===== src/rtl/imem_loader.sv =====
// Boot loader: holds the CPU in reset while it fills instruction RAM word by word
// from a byte stream, then releases the CPU once the requested word count is stored.
module imem_loader #(
    parameter int unsigned ADDR_W     = 10,
    parameter int unsigned TIMEOUT    = 1000000,
    parameter int unsigned BIG_ENDIAN = 0
) (
    input  logic              clock,
    input  logic              resetn,
    input  logic              start,
    input  logic [ADDR_W:0]   len,
    input  logic [7:0]        byte_in,
    input  logic              byte_valid,
    output logic              byte_ready,
    output logic              imem_we,
    output logic [ADDR_W-1:0] imem_addr,
    output logic [31:0]       imem_wdata,
    output logic              cpu_resetn,
    output logic              busy,
    output logic              done,
    output logic              error,
    output logic [ADDR_W:0]   words_written
);

    localparam int unsigned LEN_W = ADDR_W + 1;
    localparam int unsigned CNT_W = (TIMEOUT > 1) ? $clog2(TIMEOUT) : 1;
    localparam logic [CNT_W-1:0] TMO_LAST = CNT_W'(TIMEOUT - 1);

    localparam logic [2:0] S_IDLE  = 3'd0;
    localparam logic [2:0] S_LOAD  = 3'd1;
    localparam logic [2:0] S_WRITE = 3'd2;
    localparam logic [2:0] S_DONE  = 3'd3;
    localparam logic [2:0] S_ERROR = 3'd4;

    logic [2:0]        state_q,    state_d;
    logic [1:0]        byte_idx_q, byte_idx_d;
    logic [ADDR_W-1:0] word_idx_q, word_idx_d;
    logic [ADDR_W-1:0] last_idx_q, last_idx_d;
    logic [CNT_W-1:0]  tmo_q,      tmo_d;
    logic [31:0]       word_q,     word_d;
    logic [ADDR_W-1:0] addr_d;
    logic [31:0]       wdata_d;
    logic [LEN_W-1:0]  ww_d;
    logic              done_d, error_d, cpu_resetn_d;
    logic [1:0]        lane;

    // State decodes driven straight to the byte source and RAM port
    assign byte_ready = (state_q == S_LOAD);
    assign imem_we    = (state_q == S_WRITE);
    assign busy       = (state_q == S_LOAD) || (state_q == S_WRITE);

    // Lane 0 is [7:0]; big-endian mode mirrors the byte index
    assign lane = (BIG_ENDIAN != 0) ? ~byte_idx_q : byte_idx_q;

    always_comb begin
        state_d    = state_q;
        byte_idx_d = byte_idx_q;
        word_idx_d = word_idx_q;
        last_idx_d = last_idx_q;
        tmo_d      = tmo_q;
        word_d     = word_q;
        addr_d     = imem_addr;
        wdata_d    = imem_wdata;
        ww_d       = words_written;

        case (state_q)
            S_IDLE, S_DONE, S_ERROR: begin
                if (start) begin
                    ww_d = '0;
                    if (len == '0) begin
                        state_d = S_DONE;
                    end else begin
                        // Lengths above the RAM depth are clamped to a full fill
                        last_idx_d = len[ADDR_W] ? '1 : ADDR_W'(len - LEN_W'(1));
                        word_idx_d = '0;
                        byte_idx_d = '0;
                        tmo_d      = '0;
                        word_d     = '0;
                        state_d    = S_LOAD;
                    end
                end
            end
            S_LOAD: begin
                if (byte_valid) begin
                    word_d[{lane, 3'b000} +: 8] = byte_in;
                    byte_idx_d = byte_idx_q + 2'd1;
                    tmo_d      = '0;
                    if (byte_idx_q == 2'd3) begin
                        addr_d  = word_idx_q;
                        wdata_d = word_d;
                        state_d = S_WRITE;
                    end
                end else if (tmo_q == TMO_LAST) begin
                    state_d = S_ERROR;
                end else begin
                    tmo_d = tmo_q + CNT_W'(1);
                end
            end
            S_WRITE: begin
                ww_d = words_written + LEN_W'(1);
                if (word_idx_q == last_idx_q) begin
                    state_d = S_DONE;
                end else begin
                    word_idx_d = word_idx_q + ADDR_W'(1);
                    byte_idx_d = '0;
                    state_d    = S_LOAD;
                end
            end
            default: state_d = S_IDLE;
        endcase

        done_d       = (state_d == S_DONE);
        error_d      = (state_d == S_ERROR);
        cpu_resetn_d = (state_d == S_DONE);
    end

    always_ff @(posedge clock or negedge resetn) begin
        if (!resetn) begin
            state_q       <= S_IDLE;
            byte_idx_q    <= '0;
            word_idx_q    <= '0;
            last_idx_q    <= '0;
            tmo_q         <= '0;
            word_q        <= '0;
            imem_addr     <= '0;
            imem_wdata    <= '0;
            words_written <= '0;
            done          <= 1'b0;
            error         <= 1'b0;
            cpu_resetn    <= 1'b0;
        end else begin
            state_q       <= state_d;
            byte_idx_q    <= byte_idx_d;
            word_idx_q    <= word_idx_d;
            last_idx_q    <= last_idx_d;
            tmo_q         <= tmo_d;
            word_q        <= word_d;
            imem_addr     <= addr_d;
            imem_wdata    <= wdata_d;
            words_written <= ww_d;
            done          <= done_d;
            error         <= error_d;
            cpu_resetn    <= cpu_resetn_d;
        end
    end

endmodule


===== config.mk =====
export PLATFORM = ihp-sg13g2
export DESIGN_NAME = imem_loader
export DESIGN_NICKNAME = d
export VERILOG_FILES = /design/src/rtl/imem_loader.sv
export SDC_FILE = /design/constraint.sdc
export NUM_CORES = 1
export LEC_CHECK = 0
export BUFFER_PORTS_ARGS = -buffer_cell sg13g2_buf_2
export CAP_MARGIN = 20
export CORE_MARGIN = 20
export CORE_UTILIZATION = 55
export DETAILED_ROUTE_END_ITERATION = 8
export GPL_TIMING_DRIVEN = 0
export PLACE_DENSITY = 0.78
export SKIP_LAST_GASP = 1
export SLEW_MARGIN = 0
export SYNTH_ARGS = -nofsm -noshare
export SYNTH_HDL_FRONTEND = slang
export SYNTH_SLANG_ARGS = --single-unit

===== constraint.sdc =====
create_clock -name clock -period 2.5 [get_ports clock]
set_input_delay 0.5 -clock clock [delete_from_list [all_inputs] [get_ports clock]]
set_output_delay 0.5 -clock clock [all_outputs]
set_load 0.01 [all_outputs]

===== ihp-sg13g2_excerpts/config.mk =====
# From ihp-sg13g2/config.mk (excerpt)
# A value set with ?= is a default, which the design's own settings replace.
export DONT_USE_CELLS += \
sg13g2_lgcp_1 \
sg13g2_sighold \
sg13g2_slgcp_1 \
sg13g2_dfrbp_2
export MIN_ROUTING_LAYER    ?= Metal2
export MAX_ROUTING_LAYER    ?= Metal5

===== ihp-sg13g2_excerpts/tech.lef =====
# From ihp-sg13g2/lef/sg13g2_tech.lef (excerpt)
LAYER Metal2
  TYPE ROUTING ;
  DIRECTION VERTICAL ;
  PITCH 0.48 ;
  WIDTH 0.20 ;
END Metal2
LAYER Metal3
  TYPE ROUTING ;
  DIRECTION HORIZONTAL ;
  PITCH 0.42 ;
  WIDTH 0.20 ;
END Metal3
LAYER Metal4
  TYPE ROUTING ;
  DIRECTION VERTICAL ;
  PITCH 0.48 ;
  WIDTH 0.20 ;
END Metal4
LAYER Metal5
  TYPE ROUTING ;
  DIRECTION HORIZONTAL ;
  PITCH 0.42 ;
  WIDTH 0.20 ;
END Metal5
# From ihp-sg13g2/lef/sg13g2_stdcell.lef (excerpt)
SITE CoreSite
  CLASS CORE ;
  SIZE 0.48 BY 3.78 ;
END CoreSite

===== ihp-sg13g2_excerpts/setRC.tcl =====
# From ihp-sg13g2/setRC.tcl (excerpt)
# Resistance in kohm and capacitance in pF, per um of wire. Final timing uses extracted values instead.
set_layer_rc -layer Metal2 -resistance 2.53519E-03 -capacitance 1.69121E-04
set_layer_rc -layer Metal3 -resistance 1.54329E-03 -capacitance 1.82832E-04
set_layer_rc -layer Metal4 -resistance 6.31424E-04 -capacitance 1.66454E-04
set_layer_rc -layer Metal5 -resistance 6.84051E-04 -capacitance 8.57431E-05
set_wire_rc -signal -resistance 2.07259E-03 -capacitance 1.73072E-04
set_wire_rc -clock -resistance 2.48603E-03 -capacitance 1.44812E-04

===== ihp-sg13g2_excerpts/cells.lib =====
/* An excerpt, not the whole library; the values are those that the flow read. Cells: for some kinds
   of gate, the type with the most total area after synthesis (run 1). Some cells of the worst setup
   path after synthesis (run 1) are included. Some of that path's arcs have their delay table, with
   only the index points near the path's slews and loads. Where several tables fit an arc's edges,
   the slowest sets its delay; tables that set no delay on this path are left out. Other cells,
   attributes and tables are omitted. */
/* ihp-sg13g2/lib/sg13g2_stdcell_typ_1p20V_25C.lib */
library (sg13g2_stdcell_typ_1p20V_25C) {
  delay_model : table_lookup;
  capacitive_load_unit (1,pf);
  leakage_power_unit : "1pW";
  time_unit : "1ns";
  voltage_unit : "1V";
  nom_temperature : 25;
  nom_voltage : 1.2;
  operating_conditions (sg13g2_stdcell_typ_1p20V_25C) {
    process : 1;
    temperature : 25;
    voltage : 1.2;
  }
  lu_table_template (TIMING_DELAY_7x7ds1) {
    variable_1 : input_net_transition;
    variable_2 : total_output_net_capacitance;
  }
  cell (sg13g2_a21o_1) {
    area : 12.7008;
    pin (X) {
      direction : "output";
      function : "((A1*A2)+B1)";
      max_capacitance : 0.3;
      timing () {
        related_pin : "A2";
        timing_sense : positive_unate;
        timing_type : combinational;
        when : "!B1";
        cell_rise (TIMING_DELAY_7x7ds1) {
          index_1 ("0.0186, 0.0966");
          index_2 ("0.001, 0.0234");
          values ( \
            "0.0846909, 0.155278", \
            "0.117911, 0.188922" \
          );
        }
      }
    }
    pin (A1) {
      direction : "input";
      capacitance : 0.00271758;
    }
    pin (A2) {
      direction : "input";
      capacitance : 0.00280734;
    }
    pin (B1) {
      direction : "input";
      capacitance : 0.00263163;
    }
  }
  cell (sg13g2_buf_8) {
    area : 23.5872;
    pin (X) {
      direction : "output";
      function : "A";
      max_capacitance : 2.4;
      timing () {
        related_pin : "A";
        timing_sense : positive_unate;
        timing_type : combinational;
        cell_rise (TIMING_DELAY_7x7ds1) {
          index_1 ("0.0186, 0.0966");
          index_2 ("0.001, 0.1872, 0.312");
          values ( \
            "0.0558704, 0.128711, 0.172578", \
            "0.0936785, 0.167695, 0.211413" \
          );
        }
      }
    }
    pin (A) {
      direction : "input";
      capacitance : 0.00856578;
    }
  }
  cell (sg13g2_dfrbpq_1) {
    area : 48.9888;
    cell_leakage_power : 510.516;
    pin (Q) {
      direction : "output";
      function : "IQ";
      max_capacitance : 0.3;
    }
    pin (CLK) {
      direction : "input";
      capacitance : 0.00276968;
    }
    pin (D) {
      direction : "input";
      capacitance : 0.00141962;
    }
    pin (RESET_B) {
      direction : "input";
      capacitance : 0.00508666;
    }
    ff (IQ,IQN) {
      clear : "RESET_B'";
      clocked_on : "CLK";
      next_state : "D";
    }
  }
  cell (sg13g2_inv_1) {
    area : 5.4432;
    cell_leakage_power : 63.0032;
    pin (Y) {
      direction : "output";
      function : "!(A)";
      max_capacitance : 0.3;
    }
    pin (A) {
      direction : "input";
      capacitance : 0.00286745;
    }
  }
  cell (sg13g2_mux2_1) {
    area : 18.144;
    cell_leakage_power : 246.339;
    pin (X) {
      direction : "output";
      function : "(!S*A0)+(S*A1)";
      max_capacitance : 0.3;
    }
    pin (A0) {
      direction : "input";
      capacitance : 0.00278055;
    }
    pin (A1) {
      direction : "input";
      capacitance : 0.00288461;
    }
    pin (S) {
      direction : "input";
      capacitance : 0.00505031;
    }
  }
  cell (sg13g2_nand2_1) {
    area : 7.2576;
    cell_leakage_power : 81.2456;
    pin (Y) {
      direction : "output";
      function : "!(A*B)";
      max_capacitance : 0.3;
    }
    pin (A) {
      direction : "input";
      capacitance : 0.00288593;
    }
    pin (B) {
      direction : "input";
      capacitance : 0.00297812;
    }
  }
  cell (sg13g2_o21ai_1) {
    area : 9.072;
    cell_leakage_power : 126.64;
    pin (Y) {
      direction : "output";
      function : "!((A1+A2)*B1)";
      max_capacitance : 0.3;
      timing () {
        related_pin : "A2";
        timing_sense : negative_unate;
        timing_type : combinational;
        cell_rise (TIMING_DELAY_7x7ds1) {
          index_1 ("0.0186, 0.0966");
          index_2 ("0.001, 0.0234, 0.039");
          values ( \
            "0.0584838, 0.216364, 0.323736", \
            "0.0878974, 0.251992, 0.359716" \
          );
        }
      }
    }
    pin (A1) {
      direction : "input";
      capacitance : 0.00337155;
    }
    pin (A2) {
      direction : "input";
      capacitance : 0.0033406;
    }
    pin (B1) {
      direction : "input";
      capacitance : 0.00320963;
    }
  }
  cell (sg13g2_or2_1) {
    area : 9.072;
    pin (X) {
      direction : "output";
      function : "(A+B)";
      max_capacitance : 0.3;
      timing () {
        related_pin : "A";
        timing_sense : positive_unate;
        timing_type : combinational;
        cell_rise (TIMING_DELAY_7x7ds1) {
          index_1 ("0.0186, 0.0966, 0.174");
          index_2 ("0.001, 0.0234");
          values ( \
            "0.0563667, 0.122341", \
            "0.0935304, 0.160028", \
            "0.117497, 0.184864" \
          );
        }
      }
    }
    pin (A) {
      direction : "input";
      capacitance : 0.00246875;
    }
    pin (B) {
      direction : "input";
      capacitance : 0.00229712;
    }
  }
  cell (sg13g2_or4_2) {
    area : 16.3296;
    pin (X) {
      direction : "output";
      function : "(A+B+C+D)";
      max_capacitance : 0.6;
      timing () {
        related_pin : "A";
        timing_sense : positive_unate;
        timing_type : combinational;
        cell_fall (TIMING_DELAY_7x7ds1) {
          index_1 ("0.0186, 0.0966, 0.174");
          index_2 ("0.001, 0.0468");
          values ( \
            "0.231704, 0.337034", \
            "0.257882, 0.363022", \
            "0.277402, 0.382876" \
          );
        }
      }
    }
    pin (A) {
      direction : "input";
      capacitance : 0.00256792;
    }
    pin (B) {
      direction : "input";
      capacitance : 0.00249513;
    }
    pin (C) {
      direction : "input";
      capacitance : 0.0024635;
    }
    pin (D) {
      direction : "input";
      capacitance : 0.00237806;
    }
  }
}

# == Word-level counts from Yosys, hierarchy flattened ==
# Cells that the tools add are included.
# word_totals
reg_bits,132
input_bits,23
word_cells,77
# classes
add_sub_neg,6
n_eq_ne,14
shifts,2
muxes,29
bitwise_logic,1
n_reduce_logical,14
# ops
op,n
two-way mux 32 bit,3
two-way mux 20 bit,4
case mux 32 bit (2 select lines),1
two-way mux 10 bit,4
case mux 20 bit (2 select lines),1
bitwise mux 32 bit,1
variable shift 8 x 7 -> 32 bit (first input constant),1
variable part select 8 x 7 -> 32 bit,1
case mux 11 bit (2 select lines),1
adder 20 x 1 -> 20 bit (second input constant),1
equality test 20 bit (second input constant),1
case mux 10 bit (2 select lines),1
two-way mux 2 bit,6
two-way mux 3 bit,4
AND reduction 4 bit,3
adder 11 x 1 -> 11 bit (second input constant),1
logical NOT 11 bit,1
two-way mux 11 bit,1
adder 10 x 1 -> 10 bit (second input constant),1
equality test 10 bit,1
subtractor 10 x 1 -> 10 bit (second input constant),1
equality test 3 x 2 -> 1 bit (second input constant),3
case mux 3 bit (3 select lines),1
inequality test 2 bit (second input constant),4
other kinds (16),19

# == Longest topological paths before layout ==
# Gate-level depths: netlist (run 1).
# logic_depth
word_depth,5
depth_mapped,9
ltp_nobuf,6

# == Worst setup path after synthesis (run 1) ==
# Ideal clock, no wire load.
# synth_path
path_type,input to register
startpoint,input len[4]
endpoint,register word_q[0]
setup_time_ps,117
arrival_ps,1442
required_ps,2383
path_slack_ps,941
path_stages,8
n_path_buf,3
path_cell_list,buf_8 > or4_2 > o21ai_1 > a21o_2 > buf_8 > or2_1 > buf_8 > a21o_1
# synth_between
elab_chain_cells,3
# synth_rtl
element,line,text
from (decl),11,"input logic [ADDR_W:0] len,"
logical NOT 11 bit,70,if (len == '0) begin
inequality test 2 bit (no line),-,
AND reduction 4 bit (no line),-,
to (signal assigned),137,word_q <= word_d;
to (decl),40,"logic [31:0] word_q, word_d;"
# Every way passes these cells.
# A chain may end at the register's enable or synchronous reset.

# == The excerpt's cells in the synthesized netlist (run 1) ==
# synth_cells_by_type
cell,n,area_um2
dfrbpq_1,123,6025.6
o21ai_1,71,644.1
mux2_1,29,526.2
nand2_1,51,370.1
inv_1,60,326.6
a21o_1,22,279.4
buf_8,10,235.9
or2_1,7,63.5
or4_2,1,16.3
types not in the excerpt (33),312,3392.4
total,686,11880.2

# == Slew, load and delay along the worst setup path after synthesis (run 1) ==
# Ideal clock, no wire load.
# synth_path_start
path_type,input to register
input_arrival_ns,0.5000
# synth_path_arcs
cell,arc,edges,input_slew_ns,load_pF,arc_delay_ns
buf_8,A to X,fall to fall,0.0000,0.0206,0.0610
or4_2,A to X,fall to fall,0.0227,0.0054,0.2432
o21ai_1,A2 to Y,fall to rise,0.0560,0.0113,0.1468
a21o_2,A1 to X,rise to rise,0.1495,0.0087,0.1559
buf_8,A to X,rise to rise,0.0400,0.0401,0.0816
or2_1,A to X,rise to rise,0.0342,0.0087,0.0865
buf_8,A to X,rise to rise,0.0462,0.0228,0.0778
a21o_1,A2 to X,rise to rise,0.0261,0.0014,0.0892
# synth_path_end
arrival_ns,1.4422
required_ns,2.3835
path_slack_ns,0.9413

==> results of run 1 <==
flip-flops by register name (all words and copies together), names as in the netlist:
signal and flops:
byte_idx_q 2, done 1, error 1, imem_addr 10, imem_wdata 32, last_idx_q 10
state_q 2, tmo_q 20, word_idx_q 10, word_q 24, words_written 11
cells by family (layout without fill, tap and decap cells):
family                 Yosys count  in the layout  share of synthesized area
buffers and inverters          115            301                    0.09591
AND/OR/NAND/NOR                251            251                     0.2027
multiplexers                    30             30                    0.04597
XOR/XNOR                        13             13                    0.01588
AO/OA/AOI/OAI                  154            154                     0.1324
flip-flops                     123            123                     0.5072
critical path: cells and delay by family, from the launching register on:
| kind | cells | cell delay (ps) |
|---|---|---|
| and+or+nand+nor | 2 | 340 |
| DFF | 1 | 210 |
| buffers and inverters | 8 | 980 |
per-layer routing:
metal | share of wire | up-vias | global-route usage
Metal5 | 0.00044 | - | 0
Metal4 | 0.052 | 2 | 0.003510
Metal3 | 0.44 | 231 | 0.1499
Metal2 | 0.51 | 2713 | 0.2401
Metal1 | - | 2820 | -
synth_stat cells, drive strengths merged, types with 3 or more instances:
cell	n	area [µm²]
dfrbpq	123	6026
o21ai	71	644.1
inv	61	333.8
buf	54	805.6
nand2	51	370.1
nor2	48	391.9
a21oi	44	453.6
mux2	30	546.1
nand4	29	315.7
and2	27	244.9
a21o	23	293.9
nand3	18	163.3
a22oi	14	151.9
nor2b	13	121.6
nor3	13	147.0
nor4	13	174.2
xnor2	10	145.2
or2	8	74.39
or3	8	103.4
and4	7	101.6
nand2b	6	59.88
or4	6	88.91
xor2	3	43.55
power by group:
group | switching [mW] | internal [mW]
sequential | 0.232 | 3.48
clock | 0.755 | 1.90
combinational | 1.03 | 0.910
what timing repair did:
item / in CTS / in global routing
endpoints found under the setup margin: 0 / 1
resized for setup: 0 / 1
setup buffers: 0 / 0
layout make-up:
class                           instances  area (µm²)
Fill cell                             925        6516
Sequential cell                       123        6026
Multi-Input combinational cell        448        4716
Clock buffer                           49        1504
Timing Repair Buffer                  132        1100
Buffer                                 54       805.6
Inverter                               61       335.7
Clock inverter                          5       27.22
per-stage QoR:
stage | instances | setup WS [ps] | utilization
after floorplan | 686 | 941.3 | -
after global placement | 764 | 272.2 | 0.5986
after detailed placement | 818 | 38.36 | 0.6173
after CTS | 872 | 88.73 | 0.6901
after global routing | 872 | 27.91 | 0.6902
final | 872 | 115.0 | 0.6902
worst max path at each step:
stage | endpoint | slack [ps] | depth (start not counted) | start
detailed placement | tmo_q[7] | 40 | 12 | len[0]
global route | byte_ready | 30 | 10 | error
CTS | imem_we | 90 | 10 | error
global placement | words_written[8] | 270 | 1 | resetn
finish | byte_ready | 120 | 10 | error
floorplan | word_q[0] | 940 | 8 | len[4]
==> metrics.md, run 1 <==
| Metric | Value |
|---|---|
| Metal2 wire length | 12550 µm |
| Post-synthesis area per instance | 17.32 µm² |
| Chip Height | 187.0 µm |
| Hpwl dp | 18200 µm |
| CP max FO | 8 |
| PwrDens | 572.5 nW/µm² |
| Die area | 34960 µm² |
| DP Area | 12980 µm² |
| GRT Residual Overflow | 0 |
| Num CTS Buffers | 49 |
| Hold EP | imem_wdata[2] |
| Reg-to-Reg Start | error |
| Min Tclk post-route | 2385 ps |
| Fmax | 0.4193 GHz |
| # Taps | 0 |
| Max-fanout violation count | 1 |
| CTS Buffer Depth | 3 |
| First-pass DRT Iterations | 4 |
| Global-route wire length before repair | 38480 µm |
| H-tree level count | 5 |
| RSZ-0062 raised after global routing | false |
| Synth Net Count | 709 |
| Worst R2R End | tmo_q[11] |
| GR Util All Layers | 0.09583 |
| Leakage | 531.4 nW |
| Worst Hold Class | reg -> reg |
| Failing checks | max-fanout violations |
| CP required | 2000 ps |
| Hold depth | 2 |
| Worst R2R Path Depth | 12 |
| Most frequent cells in the layout | dfrbpq_1, buf_2, buf_1 |
| Final antenna diode count | 0 |
| WL per Instance | 28.48 µm |
| Most frequent CP cell | buf_1 |
| Most common cell after layout, fill and taps aside | dfrbpq_1 |
| Kind of critical path | reg -> out |
| Fraction of layout cells with a size suffix above 1 | 0.2305 |
| IO Pins | 82 |
| Synth Register Bits | 123 |
| Hold buffers post-CTS | 0 |
| Clk pin slew, worst setup/hold paths | 20 ps |
| Synthesis-to-layout area growth | 22.16% |
| CP startpoint kind | register |
| Drt via density | 6.612 |
| Final Skew | 7.708 ps |
| Slew Viols, Final | 0 |
| Yosys cell types | 42 |
| Worst-Margin Slew | 412.6 ps |
| Hold path startpoint | imem_wdata[2] |
| Synthesized area | 11880 µm² |
| Final Hold Fails | 0 |
| Nets | 892 |
| Initial Utilization | 0.5650 |
| Crit path max-delay cell type | dfrbpq_1 |
| Crit-path max cell delay | 210 ps |
| CTS tree | built |
| Initial antenna violation count | 0 |
| Via count | 5766 |
| Outcome | finished with violations |
| CP arrival | 1880 ps |
| Slew margin rel. | 0.8354 |
| Period utilization | 0.9540 |
| Worst Setup End Kind | output pin |
| Total power | 8.309 mW |
| Metal4 routed WL | 1291 µm |
| Core area | 21030 µm² |
| DRT Wirelength | 24830 µm |
| CP Cell Sequence | buf_16 > buf_1 > nand2b_2 > or2_2 > buf_8 > inv_2 > buf_1 > buf_2 > buf_1 > buf_2 |
| Largest net degree at the start of global routing | 17 |
| Die Width | 187.0 µm |
| Post-route ant nets | 0 |
| FF-to-FF setup slack | 180 ps |
| Root Driver | buf_8 |
| Setup total negative slack | 0 ps |
| Max-cap violations | 0 |
| WL Metal3 | 10980 µm |
| PortBufs | 78 |
| Clk Latency, worst-skew pair | 360 ps |
| Cells after Synth | 686 |
| Hold_ws | 297.5 ps |
| Sequential share of the synthesized area | 0.5072 |
| CTS sink cnt | 123 |
| Syn. warnings | 1 |
| Routability cong. | 0.5028 |
| 1st-iter DRT viols | 417 |
| Finished Cell Area | 14510 µm² |
| Main synth FF type | dfrbpq_1 |
| Number of global-route vias before repair | 5776 |
| Row Count | 38 |
| DRC | 0 |
| Final setup fails | 0 |
| Peak VDD IR | 0.01258 V |
Power figures use the tool's default switching activity.
==> run 2, diff against run 1 <==
- BUFFER_PORTS_ARGS: -buffer_cell sg13g2_buf_2 -> default
- CORE_MARGIN: 20 -> 30
- DONT_BUFFER_PORTS: default -> 1
- PLACE_DENSITY: 0.78 -> 0.74
==> run 2 against run 1 <==
Effect of this change: the flow still finishes with violations (max-fanout violations); sequential share of layout area grew 2.6 points; largest power group unchanged; maximum frequency grew 3.2%; combinational power shrank 20%; non-clock buffer count shrank 97; cell count shrank 11%; cell area shrank 5.8%; sequential power grew 3%; total power shrank 3.2%; core utilization shrank 4.0 points; worst setup slack gained 75 ps; count of clock-buffer cells in the layout is the same.
==> metrics.md, run 2 (synthesis gave the netlist of run 1 again) <==
| Metric | Value |
|---|---|
| Final Skew | 11.48 ps |
| Initial antenna violation count | 0 |
| Hold path startpoint | byte_in[1] |
| Reg-to-Reg Start | error |
| Die Width | 207.0 µm |
| Final setup fails | 0 |
| Chip Height | 207.0 µm |
| Most flops, register | imem_wdata |
| Global-route wire length before repair | 36660 µm |
| Crit-path max cell delay | 250 ps |
| Post-CTS Setup Bufs | 0 |
| Hold buffers post-CTS | 0 |
| Largest net degree at the start of global routing | 124 |
| DRT Wirelength | 23730 µm |
| Final antenna diode count | 0 |
| Fraction of layout cells with a size suffix above 1 | 0.1587 |
| GR Util All Layers | 0.07402 |
| Period utilization | 0.9241 |
| Routability cong. | 0.5259 |
| Cell count after placement | 721 |
| Initial Utilization | 0.5650 |
| Final setup margin | 189.8 ps |
| Critical path startpoint | error |
| RSZ-0062 raised after global routing | false |
| Slew margin rel. | 0.8137 |
| CP startpoint kind | register |
| Clk Latency, worst-skew pair | 370 ps |
| Die area | 42840 µm² |
| CTS Buffer Depth | 3 |
| Core area | 21030 µm² |
| Max-cap violations | 0 |
| Max-fanout violation count | 1 |
| CTS tree | built |
| 1st-iter DRT viols | 366 |
| CP required | 2000 ps |
| Peak VDD IR | 0.005501 V |
| Setup total negative slack | 0 ps |
| Non-filler instance count after layout | 775 |
| Drt via density | 6.815 |
| Most common cell after layout, fill and taps aside | dfrbpq_1 |
| CP arrival | 1810 ps |
| Worst Hold Class | in -> reg |
| Hpwl dp | 17220 µm |
| Worst-Margin Slew | 467.1 ps |
| First-pass DRT Iterations | 5 |
| DP Worst Slack | 121.0 ps |
| Most frequent cells in the layout | dfrbpq_1, o21ai_1, inv_1 |
| Kind of critical path | reg -> out |
| Worst Setup End Kind | output pin |
| CP Cell Sequence | buf_16 > buf_1 > nor2b_1 > nand2_1 > buf_4 > buf_1 > buf_1 > buf_1 > nand2_1 |
| Fmax | 0.4329 GHz |
| Max reg flops | 32 |
| Slew Viols, Final | 0 |
| H-tree level count | 5 |
| Total power | 8.047 mW |
| WL per Instance | 30.62 µm |
| Failing checks | max-fanout violations |
| Biggest regs | imem_wdata (32), word_q (24), tmo_q (20) |
| CP top delay family | buffers and inverters |
| Final Hold Fails | 0 |
| Clk pin slew, worst setup/hold paths | 20 ps |
| Hold_ws | 232.6 ps |
| Num CTS Buffers | 49 |
| PortBufs | 0 |
| Nets | 795 |
| Synthesis-to-layout area growth | 15.04% |
| CP max FO | 8 |
| DRC | 0 |
| Row Count | 38 |
| Root Driver | buf_8 |
| Outcome | finished with violations |
| IO Pins | 82 |
| Via count | 5282 |
| GRT Residual Overflow | 0 |
| WP buf/inv | 6 |
| # Taps | 0 |
| Leakage | 572.5 nW |
| Min Tclk post-route | 2310 ps |
| Most frequent CP cell | buf_1 |
| PwrDens | 588.8 nW/µm² |
| CTS sink cnt | 123 |
| Crit path max-delay cell type | dfrbpq_1 |
| Post-route ant nets | 0 |
| Number of global-route vias before repair | 5291 |
## run 2: cell types whose count changed in the layout (fill, tap and decap cells not counted)
cell   before  now
inv_1      64   65
buf_2      95   18
inv_2       2    1
buf_1      72   52
## run 2: per-layer routing
layer / share of wire / GRT usage / wire, µm / vias to the layer above
Metal1: - / - / - / 2636
Metal3: 0.47 / 0.1221 / 11170 / 136
Metal5: 0.00080 / 0 / 19 / -
Metal2: 0.50 / 0.1796 / 11990 / 2504
Metal4: 0.024 / 0.0003100 / 562 / 6
## run 2: path summary, 6_finish.rpt
kind,end,slack [ps],depth (start not counted)
min,word_q[17],230,2
min reg2reg,imem_wdata[5],300,2
min in group asynchronous,tmo_q[14],260,0
max reg2reg,tmo_q[9],280,12
max in group asynchronous,tmo_q[6],2090,0
max,busy,190,9
## run 2: area by class of cell
type	count	area, µm²
clock buffers	49	1504
multi-input cells	448	4716
plain buffers	54	805.6
flip-flops and latches	123	6026
repair buffers	35	255.8
clock inverters	5	27.22
inverters	61	333.9
fillers	974	7361
## run 2: per-stage QoR
stage | area [µm²] | util
3_3_place_gp | 11880 | 0.5650
4_1_cts | 13670 | 0.6499
6_report | 13670 | 0.6500
5_1_grt | 13670 | 0.6500
2_1_floorplan | 11880 | -
3_5_place_dp | 12130 | 0.5770
## run 2: repair_timing
action,CTS,global route
setup endpoints to repair,0,1
endpoints found under the hold margin,0,0
resized for setup,0,1
## run 2: power by group
group	internal, mW	switching (mW)
Sequential	3.49	0.346
Clock	1.90	0.763
Combinational	0.741	0.812
Total	6.13	1.92
